### config.mk
export PLATFORM = asap7
export DESIGN_NAME = icache_line_ctrl
export DESIGN_NICKNAME = d
export VERILOG_FILES = /design/src/rtl/icache_line_ctrl.sv
export SDC_FILE = /design/constraint.sdc
export NUM_CORES = 1
export LEC_CHECK = 0
export BUFFER_PORTS_ARGS = -buffer_cell BUFx2_ASAP7_75t_R
export CORE_MARGIN = 3
export CORE_UTILIZATION = 60
export CORNER = BC
export DETAILED_ROUTE_END_ITERATION = 8
export GPL_ROUTABILITY_DRIVEN = 0
export GPL_TIMING_DRIVEN = 0
export PLACE_DENSITY = 0.81
export SYNTH_ARGS = -nofsm -noshare
export SYNTH_HDL_FRONTEND = slang
export SYNTH_SLANG_ARGS = --single-unit
### constraint.sdc
# times in ps, capacitances in fF
create_clock -name clk -period 365 [get_ports clk]
set_clock_uncertainty 15 [all_clocks]
set_input_delay 0 -clock clk [delete_from_list [all_inputs] [get_ports clk]]
set_output_delay 0 -clock clk [all_outputs]
set_load 0.5 [all_outputs]
### src/rtl/icache_line_ctrl.sv
// Direct-mapped read-only I-cache: hit responds 3 cycles after s_read, miss refills one line by a W-beat burst.
// CPU is held on s_waitrequest until RESP; memory command stalls via m_waitrequest, beats via m_readdatavalid.
module icache_line_ctrl #(
    parameter int log_of_number_of_sets = 2,
    parameter int bits_for_offset       = 3
) (
    input  logic        clk,
    input  logic        reset_n,
    input  logic [31:0] s_address,
    input  logic        s_read,
    output logic        s_waitrequest,
    output logic [31:0] s_readdata,
    input  logic        invalidate,
    output logic [31:0] m_address,
    output logic        m_read,
    output logic [7:0]  m_burstcount,
    input  logic        m_waitrequest,
    input  logic [31:0] m_readdata,
    input  logic        m_readdatavalid
);
    localparam int SETS   = 1 << log_of_number_of_sets;
    localparam int WORDS  = 1 << (bits_for_offset - 2);
    localparam int TAG_W  = 32 - bits_for_offset - log_of_number_of_sets;
    localparam int BEAT_W = (bits_for_offset > 3) ? bits_for_offset - 2 : 1;

    typedef enum logic [2:0] {
        IDLE,
        LOOKUP,
        MISS_REQ,
        MISS_FILL,
        RESP
    } state_e;

    state_e                    state_q, state_d;
    logic [31:0]               addr_q, addr_d;
    logic [SETS-1:0]           valid_q, valid_d;
    logic                      pend_q, pend_d;
    logic [BEAT_W-1:0]         beat_q, beat_d;
    logic                      m_read_q, m_read_d;
    logic [31:0]               m_address_q, m_address_d;
    logic [7:0]                m_burstcount_q, m_burstcount_d;
    logic [31:0]               s_readdata_q, s_readdata_d;
    logic [WORDS-1:0][31:0]    data_q [SETS];
    logic [WORDS-1:0][31:0]    data_d [SETS];
    logic [TAG_W-1:0]          tag_q  [SETS];
    logic [TAG_W-1:0]          tag_d  [SETS];

    logic [log_of_number_of_sets-1:0] idx;
    logic [TAG_W-1:0]                 addr_tag;
    logic [BEAT_W-1:0]                word_off;
    logic                             hit;
    logic                             last_beat;

    always_comb begin
        idx       = addr_q[bits_for_offset +: log_of_number_of_sets];
        addr_tag  = addr_q[31 -: TAG_W];
        word_off  = (WORDS > 1) ? BEAT_W'(addr_q >> 2) : '0;
        hit       = valid_q[idx] && (tag_q[idx] == addr_tag);
        last_beat = (beat_q == BEAT_W'(WORDS - 1));
    end

    always_comb begin
        state_d        = state_q;
        addr_d         = addr_q;
        valid_d        = valid_q;
        pend_d         = pend_q;
        beat_d         = beat_q;
        m_read_d       = m_read_q;
        m_address_d    = m_address_q;
        m_burstcount_d = m_burstcount_q;
        s_readdata_d   = s_readdata_q;
        data_d         = data_q;
        tag_d          = tag_q;

        case (state_q)
            IDLE: begin
                if (pend_q || invalidate) begin
                    valid_d = '0;
                    pend_d  = 1'b0;
                end
                if (s_read) begin
                    addr_d  = s_address;
                    state_d = LOOKUP;
                end
            end
            LOOKUP: begin
                if (invalidate) pend_d = 1'b1;
                if (hit) begin
                    s_readdata_d = data_q[idx][word_off];
                    state_d      = RESP;
                end else begin
                    valid_d[idx]   = 1'b0;
                    beat_d         = '0;
                    m_read_d       = 1'b1;
                    m_address_d    = {addr_q[31:bits_for_offset], {bits_for_offset{1'b0}}};
                    m_burstcount_d = 8'(WORDS);
                    state_d        = MISS_REQ;
                end
            end
            MISS_REQ: begin
                if (invalidate) pend_d = 1'b1;
                if (!m_waitrequest) begin
                    m_read_d       = 1'b0;
                    m_burstcount_d = 8'd0;
                    state_d        = MISS_FILL;
                end
            end
            MISS_FILL: begin
                if (invalidate) pend_d = 1'b1;
                if (m_readdatavalid) begin
                    data_d[idx][beat_q] = m_readdata;
                    if (last_beat) begin
                        valid_d[idx] = 1'b1;
                        tag_d[idx]   = addr_tag;
                        // The requested word may be the beat arriving now, not yet in storage.
                        s_readdata_d = (word_off == beat_q) ? m_readdata : data_q[idx][word_off];
                        state_d      = RESP;
                    end else begin
                        beat_d = beat_q + 1'b1;
                    end
                end
            end
            RESP: begin
                if (invalidate) valid_d = '0;
                state_d = IDLE;
            end
            default: state_d = IDLE;
        endcase
    end

    always_ff @(posedge clk) begin
        if (!reset_n) begin
            state_q        <= IDLE;
            addr_q         <= '0;
            valid_q        <= '0;
            pend_q         <= 1'b0;
            beat_q         <= '0;
            m_read_q       <= 1'b0;
            m_address_q    <= '0;
            m_burstcount_q <= '0;
            s_readdata_q   <= '0;
        end else begin
            state_q        <= state_d;
            addr_q         <= addr_d;
            valid_q        <= valid_d;
            pend_q         <= pend_d;
            beat_q         <= beat_d;
            m_read_q       <= m_read_d;
            m_address_q    <= m_address_d;
            m_burstcount_q <= m_burstcount_d;
            s_readdata_q   <= s_readdata_d;
        end
    end

    // Line data and tags are qualified by valid_q, so they need no reset.
    always_ff @(posedge clk) begin
        data_q <= data_d;
        tag_q  <= tag_d;
    end

    assign s_waitrequest = (state_q != RESP);
    assign s_readdata    = s_readdata_q;
    assign m_read        = m_read_q;
    assign m_address     = m_address_q;
    assign m_burstcount  = m_burstcount_q;
endmodule

==> results.ini, run 1 <==
[drt]
drtPass1Iterations = 4
drt-initial-drc-count = 655
post-route-drc-count = 0
routed-via-count = 25700
wirelength_mm = 8.87
viasPerCell = 7.87
wl_per_cell_um = 2.72
detail-route-antenna-nets = 0

[critical_path]
crit_buf_inv = 4
cp_common_cell = BUFx2
critPathRequiredTime_ps = 412
critPathMaxFanout = 10
critPathMaxStageDelay_ps = 50
cp_cell_sequence = INVx1 > BUFx2 > BUFx2 > AO21x1 > XNOR2x2 > AND5x1 > AND3x2 > NAND3x2 > NAND2x2 > BUFx2 > OA211x2
crit_type = register to register
startpoint_type = register
critPathTopFamily = buffers and inverters
setup.worst_path.end_class = register
cp.arrival_ps = 411
r2r_slack_ps = 1
crit_path_top_delay_cell = DFFHQNx1

[placed_design]
placement.io_buffers = 98
dp_hpwl_mm = 5.71
dp.cells = 2769
postPlaceCellArea_um2 = 327

[pwr]
ir_worst_vdd_v = 0.00694
p_leak_uw = 0.253
powerDensity_nw_per_um2 = 15900

[synthesis]
synth_top_area_share_pct = 43.1
netlist_instances = 2496
yosys_warnings = 1
synth.distinct_cells = 40
yosysTopAreaCell = DFFHQNx1
synth_seq_cells = 465
postSynthAreaPerCell_um2 = 0.126
synthArstFlopShare_pct = 0
ys.flop_type = DFFHQNx1
ys_seq_area_share_pct = 43.1
synth_area_um2 = 315
synth_area_leaders = DFFHQNx1 43%, NAND2x1 9.7%, OA211x2 9.7%

[sta]
setup_tns_ps = 0
rsz0062_at_grt = false
min_period_ps = 364
max_slew_margin_pct = 75.6
finalSetupViolations = 0
worst-slew-pin-transition_ps = 78.0
finalCritPeriodShare_pct = 99.7
slew_viol_final = 0
hold_viol_final = 0
fmax_mhz = 2750

[floorplanning]
rows = 83
core-area_um2 = 512
start_util_pct = 61.5
die_y_um = 28.9
die_area_um2 = 835
die_w_um = 28.9
io_pins = 144

[cells_and_area]
syn_to_final_growth_pct = 17.7
finalNetCount = 3152
design_area_um2 = 370
stdcell_count = 3265
fill_cells = 2423
num_antenna_cells = 0
drive_gt1_share_pct = 41.1

[grt]
grt_pass1_wl_mm = 13.0
grt_pass1_vias = 23100
grt_max_degree = 26
grt-ovfl-total = 0
grt_usage_pct = 12.2

[cts]
numCtsBuffers = 24
postCtsSetupBuffers = 0
clock_path_buffers = 3
cts_tree = built
cts.sinks = 465
insertion_delay_ps = 78
root_buffer = BUFx8
htree_levels = 1
clk_pin_slew_ps = 23

[run_status]
status = finished clean

[run]
cap_viol_max_count = 0

[worst_hold_path]
hp-class = input port to register

==> registers in the layout (all words and copies together) (netlist names) <==
register	flops
pend_q	1
m_address	29
beat_q	1
data_q	256
valid_q	4
addr_q	30
m_burstcount	1
s_readdata	32
state_q	3
tag_q	108
==> cell usage in the layout (no fill, tap or decap), types with 2 or more instances in the layout <==
cell type,netlist,routed
BUFx2,220,771
DFFHQNx1,465,465
NAND2x1,350,349
AO21x1,278,278
OA211x2,262,262
INVx1,261,261
NOR2x1,200,200
OA21x2,119,119
AND3x1,100,100
OR3x1,77,77
AO221x1,32,32
AND2x2,31,31
BUFx16f,0,22
OAI21x1,12,12
BUFx3,8,10
BUFx6f,10,10
TIELOx1,1,10
AND4x1,9,9
AOI21x1,9,9
XNOR2x2,9,9
AO32x1,7,7
BUFx4f,2,6
NOR3x1,6,6
BUFx12,0,6
OR2x2,5,5
BUFx12f,4,4
AOI22x1,3,3
BUFx8,0,3
INVx3,0,3
NAND2x2,1,2
AND5x1,2,2
INVx5,0,2
==> per-layer routing <==
metal	part of all wire (%)	track usage, %	wire [um]
M7	0	0	0
M6	0.034	0	3
M5	3.8	2.70	340
M4	16	3.14	1390
M3	48	25.2	4240
M2	33	27.8	2900
==> worst reg2reg max path, stage delays in order (launching register included) <==
cell,delay (ps)
DFFHQNx1,50
INVx1,15
BUFx2,27
BUFx2,34
AO21x1,24
XNOR2x2,22
AND5x1,29
AND3x2,27
NAND3x2,22
NAND2x2,27
BUFx2,31
OA211x2,30
==> layout make-up <==
type	instances	area (um2)	share of cell area (%)
Sequential cell	465	136	36.6
Clock buffer	37	9.59	2.59
Buffer	244	19.5	5.27
Inverter	262	11.5	3.10
Multi-Input combinational cell	1524	148	40.0
Tie cell	10	0.437	0.118
Timing Repair Buffer	551	40.2	10.8
Clock inverter	6	0.744	0.201
Tap cell	166	4.84	1.31
==> cell families after synthesis <==
| group | synth area share [%] |
|---|---|
| AO/OA/AOI/OAI | 24.2 |
| XOR/XNOR | 0.565 |
| other | 0.0139 |
| AND/OR/NAND/NOR | 22.3 |
| buffers and inverters | 9.84 |
| flip-flops | 43.1 |
==> synthesized netlist by cell type, drive strengths merged, types with 2 or more instances <==
master  number
AND2        32
AND3       101
AND4         9
AND5         3
AO21       278
AO221       32
AO32         7
AOI21        9
AOI22        3
BUF        244
DFFHQN     465
INV        262
NAND2      351
NAND3        2
NOR2       200
NOR3         6
OA21       119
OA211      262
OAI21       12
OR2          5
OR3         77
XNOR2       10
==> final timing paths <==
check / startpoint / end / depth (start not counted)
setup reg to reg: addr_q[4]$_SDFFE_PN0P_ / s_readdata[26]$_SDFFE_PN0P_ / 11
hold / removal: m_readdata[12] / data_q[108]$_DFFE_PP_ / 8
hold reg to reg: tag_q[52]$_DFFE_PP_ / tag_q[52]$_DFFE_PP_ / 2
setup / recovery: addr_q[4]$_SDFFE_PN0P_ / s_readdata[26]$_SDFFE_PN0P_ / 11
==> report_power, final <==
part	total (uW)	internal, uW	switching, uW
Sequential	2580	2370	214
Clock	1440	745	690
Combinational	1870	1010	860
Total	5890	4130	1760
==> through the flow <==
stage	hold WS [ps]	worst slack [ps]	power, uW	utilization, %
after floorplan	-9.80	57.4	4090	-
after global placement	7.48	13.4	4320	63.9
after detailed placement	7.59	11.4	4340	63.9
after CTS	0.454	8.41	5840	72.3
after global routing	1.01	0.121	6000	72.4
final	0.627	1.10	5890	72.4
==> what timing repair did <==
item / CTS / global route
hold buffers: 453 / 0
endpoints found under the setup margin: 0 / 15
gates resized for setup: 0 / 3
endpoints found under the hold margin: 361 / 0
Power figures use the tool's default switching activity.
==> run 2: changes to the inputs <==
Settings changed: CORE_UTILIZATION 60 to 40, CTS_BUF_LIST set to BUFx4_ASAP7_75t_R BUFx8_ASAP7_75t_R, PLACE_DENSITY 0.81 to unset.
==> run 2 against run 1 <==
- largest power group unchanged
- power is 3.8% higher
- register-to-register slack better by 3 ps
- fmax is 0.97% higher
- clock-buffer cell count is 47 higher
- sequential share of layout area is 0.40 points lower
- sequential power hardly changed
- clock power is 15% higher
==> results.ini, run 2 (synthesized netlist as in run 1, its figures left out) <==
[cells_and_area]
finalNetCount = 3150  ; -0.063%
fill_cells = 3905  ; +61%
final_common_cell = BUFx2
syn_to_final_growth_pct = 19.1
largest_register_ffs = 256  ; unchanged
drive_gt1_share_pct = 41.4  ; +0.31 points
num_antenna_cells = 0  ; unchanged
mostFrequentLayoutCells = 731 x BUFx2, 464 x DFFHQNx1, 349 x NAND2x1, 278 x AO21x1, 262 x OA211x2
multi_input_area_um2 = 148  ; about the same
seq_area_um2 = 136  ; about the same
regMostFlops = data_q

[floorplanning]
start_util_pct = 40.8  ; -21 points
die_area_um2 = 1160  ; +39%
die_w_um = 34.0  ; +18%
rows = 102  ; +23%
core-area_um2 = 770  ; +50%
io_pins = 144  ; unchanged
die_y_um = 34.0  ; +18%

[cts]
clock_path_buffers = 3  ; unchanged
insertion_delay_ps = 70  ; -9 ps
clk_pin_slew_ps = 12  ; -11 ps
numCtsBuffers = 55  ; +130%
cts_tree = built
cts.sinks = 465  ; unchanged
root_buffer = BUFx8
htree_levels = 2  ; +1

[critical_path]
critPathRequiredTime_ps = 410  ; -2 ps
worst-r2r-cell-count = 12  ; +1
crit_type = register to register
critPathMaxFanout = 10  ; unchanged
cp.arrival_ps = 405  ; -6 ps
startpoint_type = register
setup.worst_path.end_class = register

[grt]
grt_max_degree = 14  ; -46%
grt_usage_pct = 9.41  ; -2.8 points
grt_pass1_vias = 23300  ; +0.94%
grt-ovfl-total = 0  ; unchanged
grt_pass1_wl_mm = 13.6  ; +4.8%

[drt]
post-route-drc-count = 0  ; unchanged
drt-initial-drc-count = 475  ; -27%
detail-route-antenna-nets = 0  ; unchanged
wl_per_cell_um = 2.79  ; +2.6%
wirelength_mm = 9.38  ; +5.8%
drtPass1Iterations = 4  ; unchanged
viasPerCell = 7.48  ; -4.8%
routed-via-count = 25200  ; -1.8%

[sta]
worst_slack_ps = 4.59  ; +3.49 ps
finalCritPeriodShare_pct = 98.7  ; -0.96 points
slew_viol_final = 0  ; unchanged
min_period_ps = 360  ; -3.49 ps
rsz0062_at_grt = false
hold_viol_final = 0  ; unchanged
fmax_mhz = 2770  ; +0.97%
worst-slew-pin-transition_ps = 77.0  ; -1.08 ps
setup_tns_ps = 0  ; unchanged
max_slew_margin_pct = 76.0  ; +0.34 points
finalSetupViolations = 0  ; unchanged

[pwr]
pwr-share-seq_pct = 42.4  ; -1.5 points
powerDensity_nw_per_um2 = 16300  ; +2.6%
switching_power_uw = 1770  ; +0.12%
clkPwrFrac_pct = 27.2  ; +2.8 points
p_sw_share_pct = 28.9  ; -1.0 points
ir_worst_vdd_v = 0.00445  ; -36%
p_leak_uw = 0.254  ; +0.45%
p_int_uw = 4340  ; +5.3%
pwr-share-comb_pct = 30.4  ; -1.4 points

[run_status]
status = finished clean

[worst_hold_path]
hp-class = input port to register
hold_path_depth = 7  ; -1

[placed_design]
dp_hpwl_mm = 6.25  ; +9.5%
dp_worst_setup_slack_ps = -1.15  ; -12.5 ps
placement.io_buffers = 98  ; unchanged

[run]
cap_viol_max_count = 0  ; unchanged

run 2: critical path: stages, from the launching register on:
cell	delay (ps)
DFFHQNx1	43
BUFx12f	19
BUFx12f	18
BUFx12f	17
OA211x2	22
AO21x1	17
XNOR2x2	22
AND5x1	29
AND3x2	28
NAND3x2	22
NAND2x2	24
BUFx2	31
OA211x2	26
run 2: worst paths after layout:
kind	from	slack [ps]	to
worst min register to register	tag_q[46]$_DFFE_PP_	29	tag_q[46]$_DFFE_PP_
worst max register to register	addr_q[3]$_SDFFE_PN0P_	5	s_readdata[18]$_SDFFE_PN0P_
worst max-delay path	addr_q[3]$_SDFFE_PN0P_	5	s_readdata[18]$_SDFFE_PN0P_
worst min-delay path	m_readdata[4]	5	data_q[4]$_DFFE_PP_
run 2: final cells by class:
| class | count | area share [%] |
|---|---|---|
| Clock inverter | 5 | 0.0895 |
| Tie cell | 10 | 0.117 |
| Buffer | 244 | 5.23 |
| Inverter | 262 | 3.06 |
| Sequential cell | 465 | 36.2 |
| Clock buffer | 84 | 3.67 |
| Tap cell | 256 | 1.99 |
| Timing Repair Buffer | 518 | 10.1 |
| Multi-Input combinational cell | 1524 | 39.5 |
run 2: power by group through the flow:
stage               clock network [uW]  logic, uW  registers [uW]
floorplan                            0       1460            2630
global placement                     0       1700            2650
detailed placement                   0       1710            2650
CTS                               1670       1840            2590
global route                      1730       1930            2600
finish                            1660       1860            2590
run 2: stage by stage:
stage	instance area, um2	total power (uW)	hold WS, ps	utilization [%]	cells
after floorplan	315	4090	-9.80	-	2505
after global placement	330	4350	7.58	42.8	2859
after detailed placement	330	4360	7.65	42.8	2859
after CTS	374	6100	0.0192	48.6	3368
after global routing	375	6270	2.02	48.6	3368
final	375	6110	4.73	48.6	3368
run 2: metal layers:
layer  share of wire (%)  routed length, um  GRT usage [%]
M7                 0.075                  7              0
M5                   4.1                382           2.52
M4                    10                984           2.68
M2                    38               3530           21.1
M6                     0                  0              0
M3                    48               4480           19.3
run 2: repair_timing:
action,in CTS,in global routing
hold endpoints to repair,353,0
setup buffers,0,0
resized for setup,1,9
hold buffers,420,0
pin swaps,0,0
endpoints found under the setup margin,1,64
==> run 3: changes to the inputs <==
Settings changed: ABC_AREA set to 1, REMOVE_ABC_BUFFERS set to 1.
==> run 3 against run 2 <==
- the run now ends with setup timing unresolved
- sequential share of layout area is 3.1 points lower
- sequential power is 2% lower
- global-route usage is 1.4 points lower
- critical path depth is 3 higher
- clock-buffer cell count is 10 higher
- power is 4.9% higher
- final cell count is 7.2% higher
- via count is 1.9% higher
- worst hold slack better by 1.2 ps
- register-to-register slack worse by 32 ps
- critical path type unchanged
==> results.ini, run 3 <==
[synthesis]
yosysTopAreaCell = DFFHQNx1
synth.distinct_cells = 33  ; -18%
netlist_instances = 2787  ; +12%
synth_seq_cells = 465  ; unchanged
synth_area_leaders = DFFHQNx1 40%, NOR2x1 7.9%, AO21x1 7.5%
synth_commonest_cells = 465 x DFFHQNx1, 454 x INVx1, 306 x NOR2x1
yosys_warnings = 1  ; unchanged
ys_seq_area_share_pct = 39.9  ; -3.2 points
synth_top_area_share_pct = 39.9  ; -3.2 points
synth_area_um2 = 340  ; +8.0%
synth.most_common_cell = DFFHQNx1
synth_comb_area_leader = compound AO/OA/AOI/OAI gates
yosys.area_share.xor_xnor_pct = 0.708  ; +0.14 points
ys.flop_type = DFFHQNx1
synth_compound_area_share_pct = 27.5  ; +3.2 points
synthAdderAreaFrac_pct = 0  ; unchanged
synthSimpleGateAreaFrac_pct = 20.4  ; -1.9 points
synthArstFlopShare_pct = 0  ; unchanged
postSynthAreaPerCell_um2 = 0.122  ; -3.3%

[sta]
min_period_ps = 393  ; +32.2 ps
slew_viol_final = 0  ; unchanged
finalCritPeriodShare_pct = 108  ; +8.8 points
setup_tns_ps = -1001  ; -1001 ps
worst-slew-pin-transition_ps = 147  ; +70.3 ps
fmax_mhz = 2550  ; -8.2%
max_slew_margin_pct = 54.0  ; -22 points
hold_viol_final = 0  ; unchanged
worst_slack_ps = -27.6  ; -32.2 ps
finalSetupViolations = 60  ; +60

[placed_design]
dp_hpwl_mm = 5.03  ; -20%
dp.cells = 2999  ; +4.9%
placement.io_buffers = 131  ; +34%
postPlaceCellArea_um2 = 352  ; +6.9%

[worst_hold_path]
worstHoldStart = m_readdata[18]
holdPathEnd = data_q[82]$_DFFE_PP_
hold_path_depth = 8  ; +1
hp-class = input port to register

[critical_path]
critPathRequiredTime_ps = 405  ; -5 ps
r2r_start = addr_q[4]$_SDFFE_PN0P_
crit_type = register to register
r2r_slack_ps = -28  ; -32 ps
startpoint_type = register
worst-r2r-cell-count = 15  ; +3
setup.worst_path.end_class = register
critPathMaxFanout = 24  ; +14
cp.arrival_ps = 433  ; +27 ps
r2r-end = s_readdata[30]$_SDFFE_PN0P_

[cells_and_area]
seq_area_um2 = 136  ; about the same
final_common_cell = BUFx2
num_antenna_cells = 0  ; unchanged
largest_register_ffs = 256  ; unchanged
finalNetCount = 3370  ; +7.0%
multi_input_area_um2 = 167  ; +13%
fill_cells = 4197  ; +7.5%
regMostFlops = data_q
syn_to_final_growth_pct = 20.7
design_area_um2 = 410  ; +9.5%
post-route-util_pct = 48.8  ; +0.16 points
drive_gt1_share_pct = 28.5  ; -13 points
mostFrequentLayoutCells = 584 x BUFx2, 462 x DFFHQNx1, 452 x INVx1, 299 x NOR2x1, 293 x AO21x1
stdcell_count = 3611  ; +7.2%

[drt]
post-route-drc-count = 0  ; unchanged
drtPass1Iterations = 4  ; unchanged
routed-wl-m4_um = 674  ; -32%
drt-initial-drc-count = 517  ; +8.8%
routed.top_layer = M7
routed-via-count = 25700  ; +1.9%
wirelength_mm = 8.55  ; -8.9%
wl_per_cell_um = 2.37  ; -15%
detail-route-antenna-nets = 0  ; unchanged
wl_m3_mm = 4.24  ; -5.3%
routedLengthm2_mm = 3.36  ; -4.6%
viasPerCell = 7.11  ; -5.0%

[cts]
clk_pin_slew_ps = 11  ; about the same
clock_path_buffers = 3  ; unchanged
root_buffer = BUFx8
numCtsBuffers = 56  ; +1.8%
htree_levels = 2  ; unchanged
insertion_delay_ps = 71  ; about the same
cts_tree = built
cts.sinks = 465  ; unchanged

[run_status]
status = finished, violations left
violations = setup timing

[floorplanning]
io_pins = 144  ; unchanged
die_w_um = 35.1  ; +3.2%
start_util_pct = 40.4  ; -0.43 points
rows = 107  ; +4.9%
die_area_um2 = 1240  ; +6.6%
core-area_um2 = 841  ; +9.2%
die_y_um = 35.1  ; +3.2%

[grt]
grt-ovfl-total = 0  ; unchanged
grt_pass1_vias = 23900  ; +2.7%
grt_max_degree = 107  ; +93
grt_pass1_wl_mm = 12.8  ; -5.8%
grt_usage_pct = 8.03  ; -1.4 points

[pwr]
p_leak_uw = 0.279  ; +9.6%
powerDensity_nw_per_um2 = 15600  ; -4.3%
ir_worst_vdd_v = 0.00463  ; +3.9%

[run]
cap_viol_max_count = 0  ; unchanged

run 3: cell count changes after synthesis, sizes merged, moves of 20 or more:
cell	previous run	this run
OA211	262	31
INV	262	457
OAI21	12	136
NAND2	351	232
AOI21	9	116
NOR2	200	306
AND3	101	198
OR3	77	0
AO22	1	74
OA21	119	76
AOI211	1	25
AND2	32	10
AOI22	3	25
NAND3	2	22
run 3: cell type report:
cell class	count	share of cell area (%)
timing repair buffer	673	14.9
clock buffer	94	3.65
tap	268	1.91
multi-input combinational	1630	40.7
timing repair inverter	7	0.359
inverter	457	5.09
clock inverter	7	0.188
sequential	465	33.1
tie	10	0.107
run 3: worst max path at each step:
stage	end	cells after the start	start
after CTS	m_address[19]$_SDFFE_PN0P_	14	addr_q[4]$_SDFFE_PN0P_
after global placement	tag_q[0]$_DFFE_PP_	4	addr_q[3]$_SDFFE_PN0P_
after detailed placement	s_readdata[28]$_SDFFE_PN0P_	17	addr_q[3]$_SDFFE_PN0P_
after floorplan	s_readdata[0]$_SDFFE_PN0P_	15	addr_q[3]$_SDFFE_PN0P_
final	s_readdata[30]$_SDFFE_PN0P_	15	addr_q[4]$_SDFFE_PN0P_
after global routing	s_readdata[6]$_SDFFE_PN0P_	15	addr_q[4]$_SDFFE_PN0P_
run 3: per-stage QoR:
step                worst slack [ps]  total power [uW]  hold WS, ps
floorplan                       -789              4090        -15.0
global placement               -1301              4440         5.14
detailed placement              -265              4420         5.20
CTS                            0.246              6360       0.0295
global route                   -24.5              6590         2.20
finish                         -27.6              6410         5.97
run 3: layer usage:
layer	track usage [%]	up-vias
M1	-	10000
M2	18.1	14300
M3	17.1	1179
M4	1.74	193
M5	1.71	2
M6	0	2
M7	0.0586	-
run 3: cells by family after synthesis:
| group | Yosys count |
|---|---|
| AO/OA/AOI/OAI | 840 |
| XOR/XNOR | 15 |
| buffers and inverters | 697 |
| flip-flops | 465 |
| other | 1 |
| AND/OR/NAND/NOR | 769 |
run 3: power breakdown:
part	switching, uW	total, uW	internal [uW]
clock	720	1770	1050
combinational	1160	2090	927
sequential	180	2550	2370
total	2060	6410	4350
run 3: repair_timing:
action                                  in CTS  in global routing
gates cloned                                11                  5
pin swaps                                   10                  4
setup buffers                               24                 19
resized for setup                           54                 13
endpoints found under the setup margin     335                117
hold endpoints to repair                   348                  0
hold buffers                               453                  0
run 3: worst max-delay path, cell delays in order (launching register included):
cell and delay [ps]:
DFFHQNx2 51, BUFx16f 23, CKINVDCx11 30, OAI21x1 19
NAND3x1 14, NAND2x1 16, NAND2x1 14, NOR2x1 16
NAND3x2 19, OAI21x1 12, BUFx3 17, BUFx6f 14
NAND2x2 16, BUFx4f 18, NAND2x1 9, AOI21x1 9
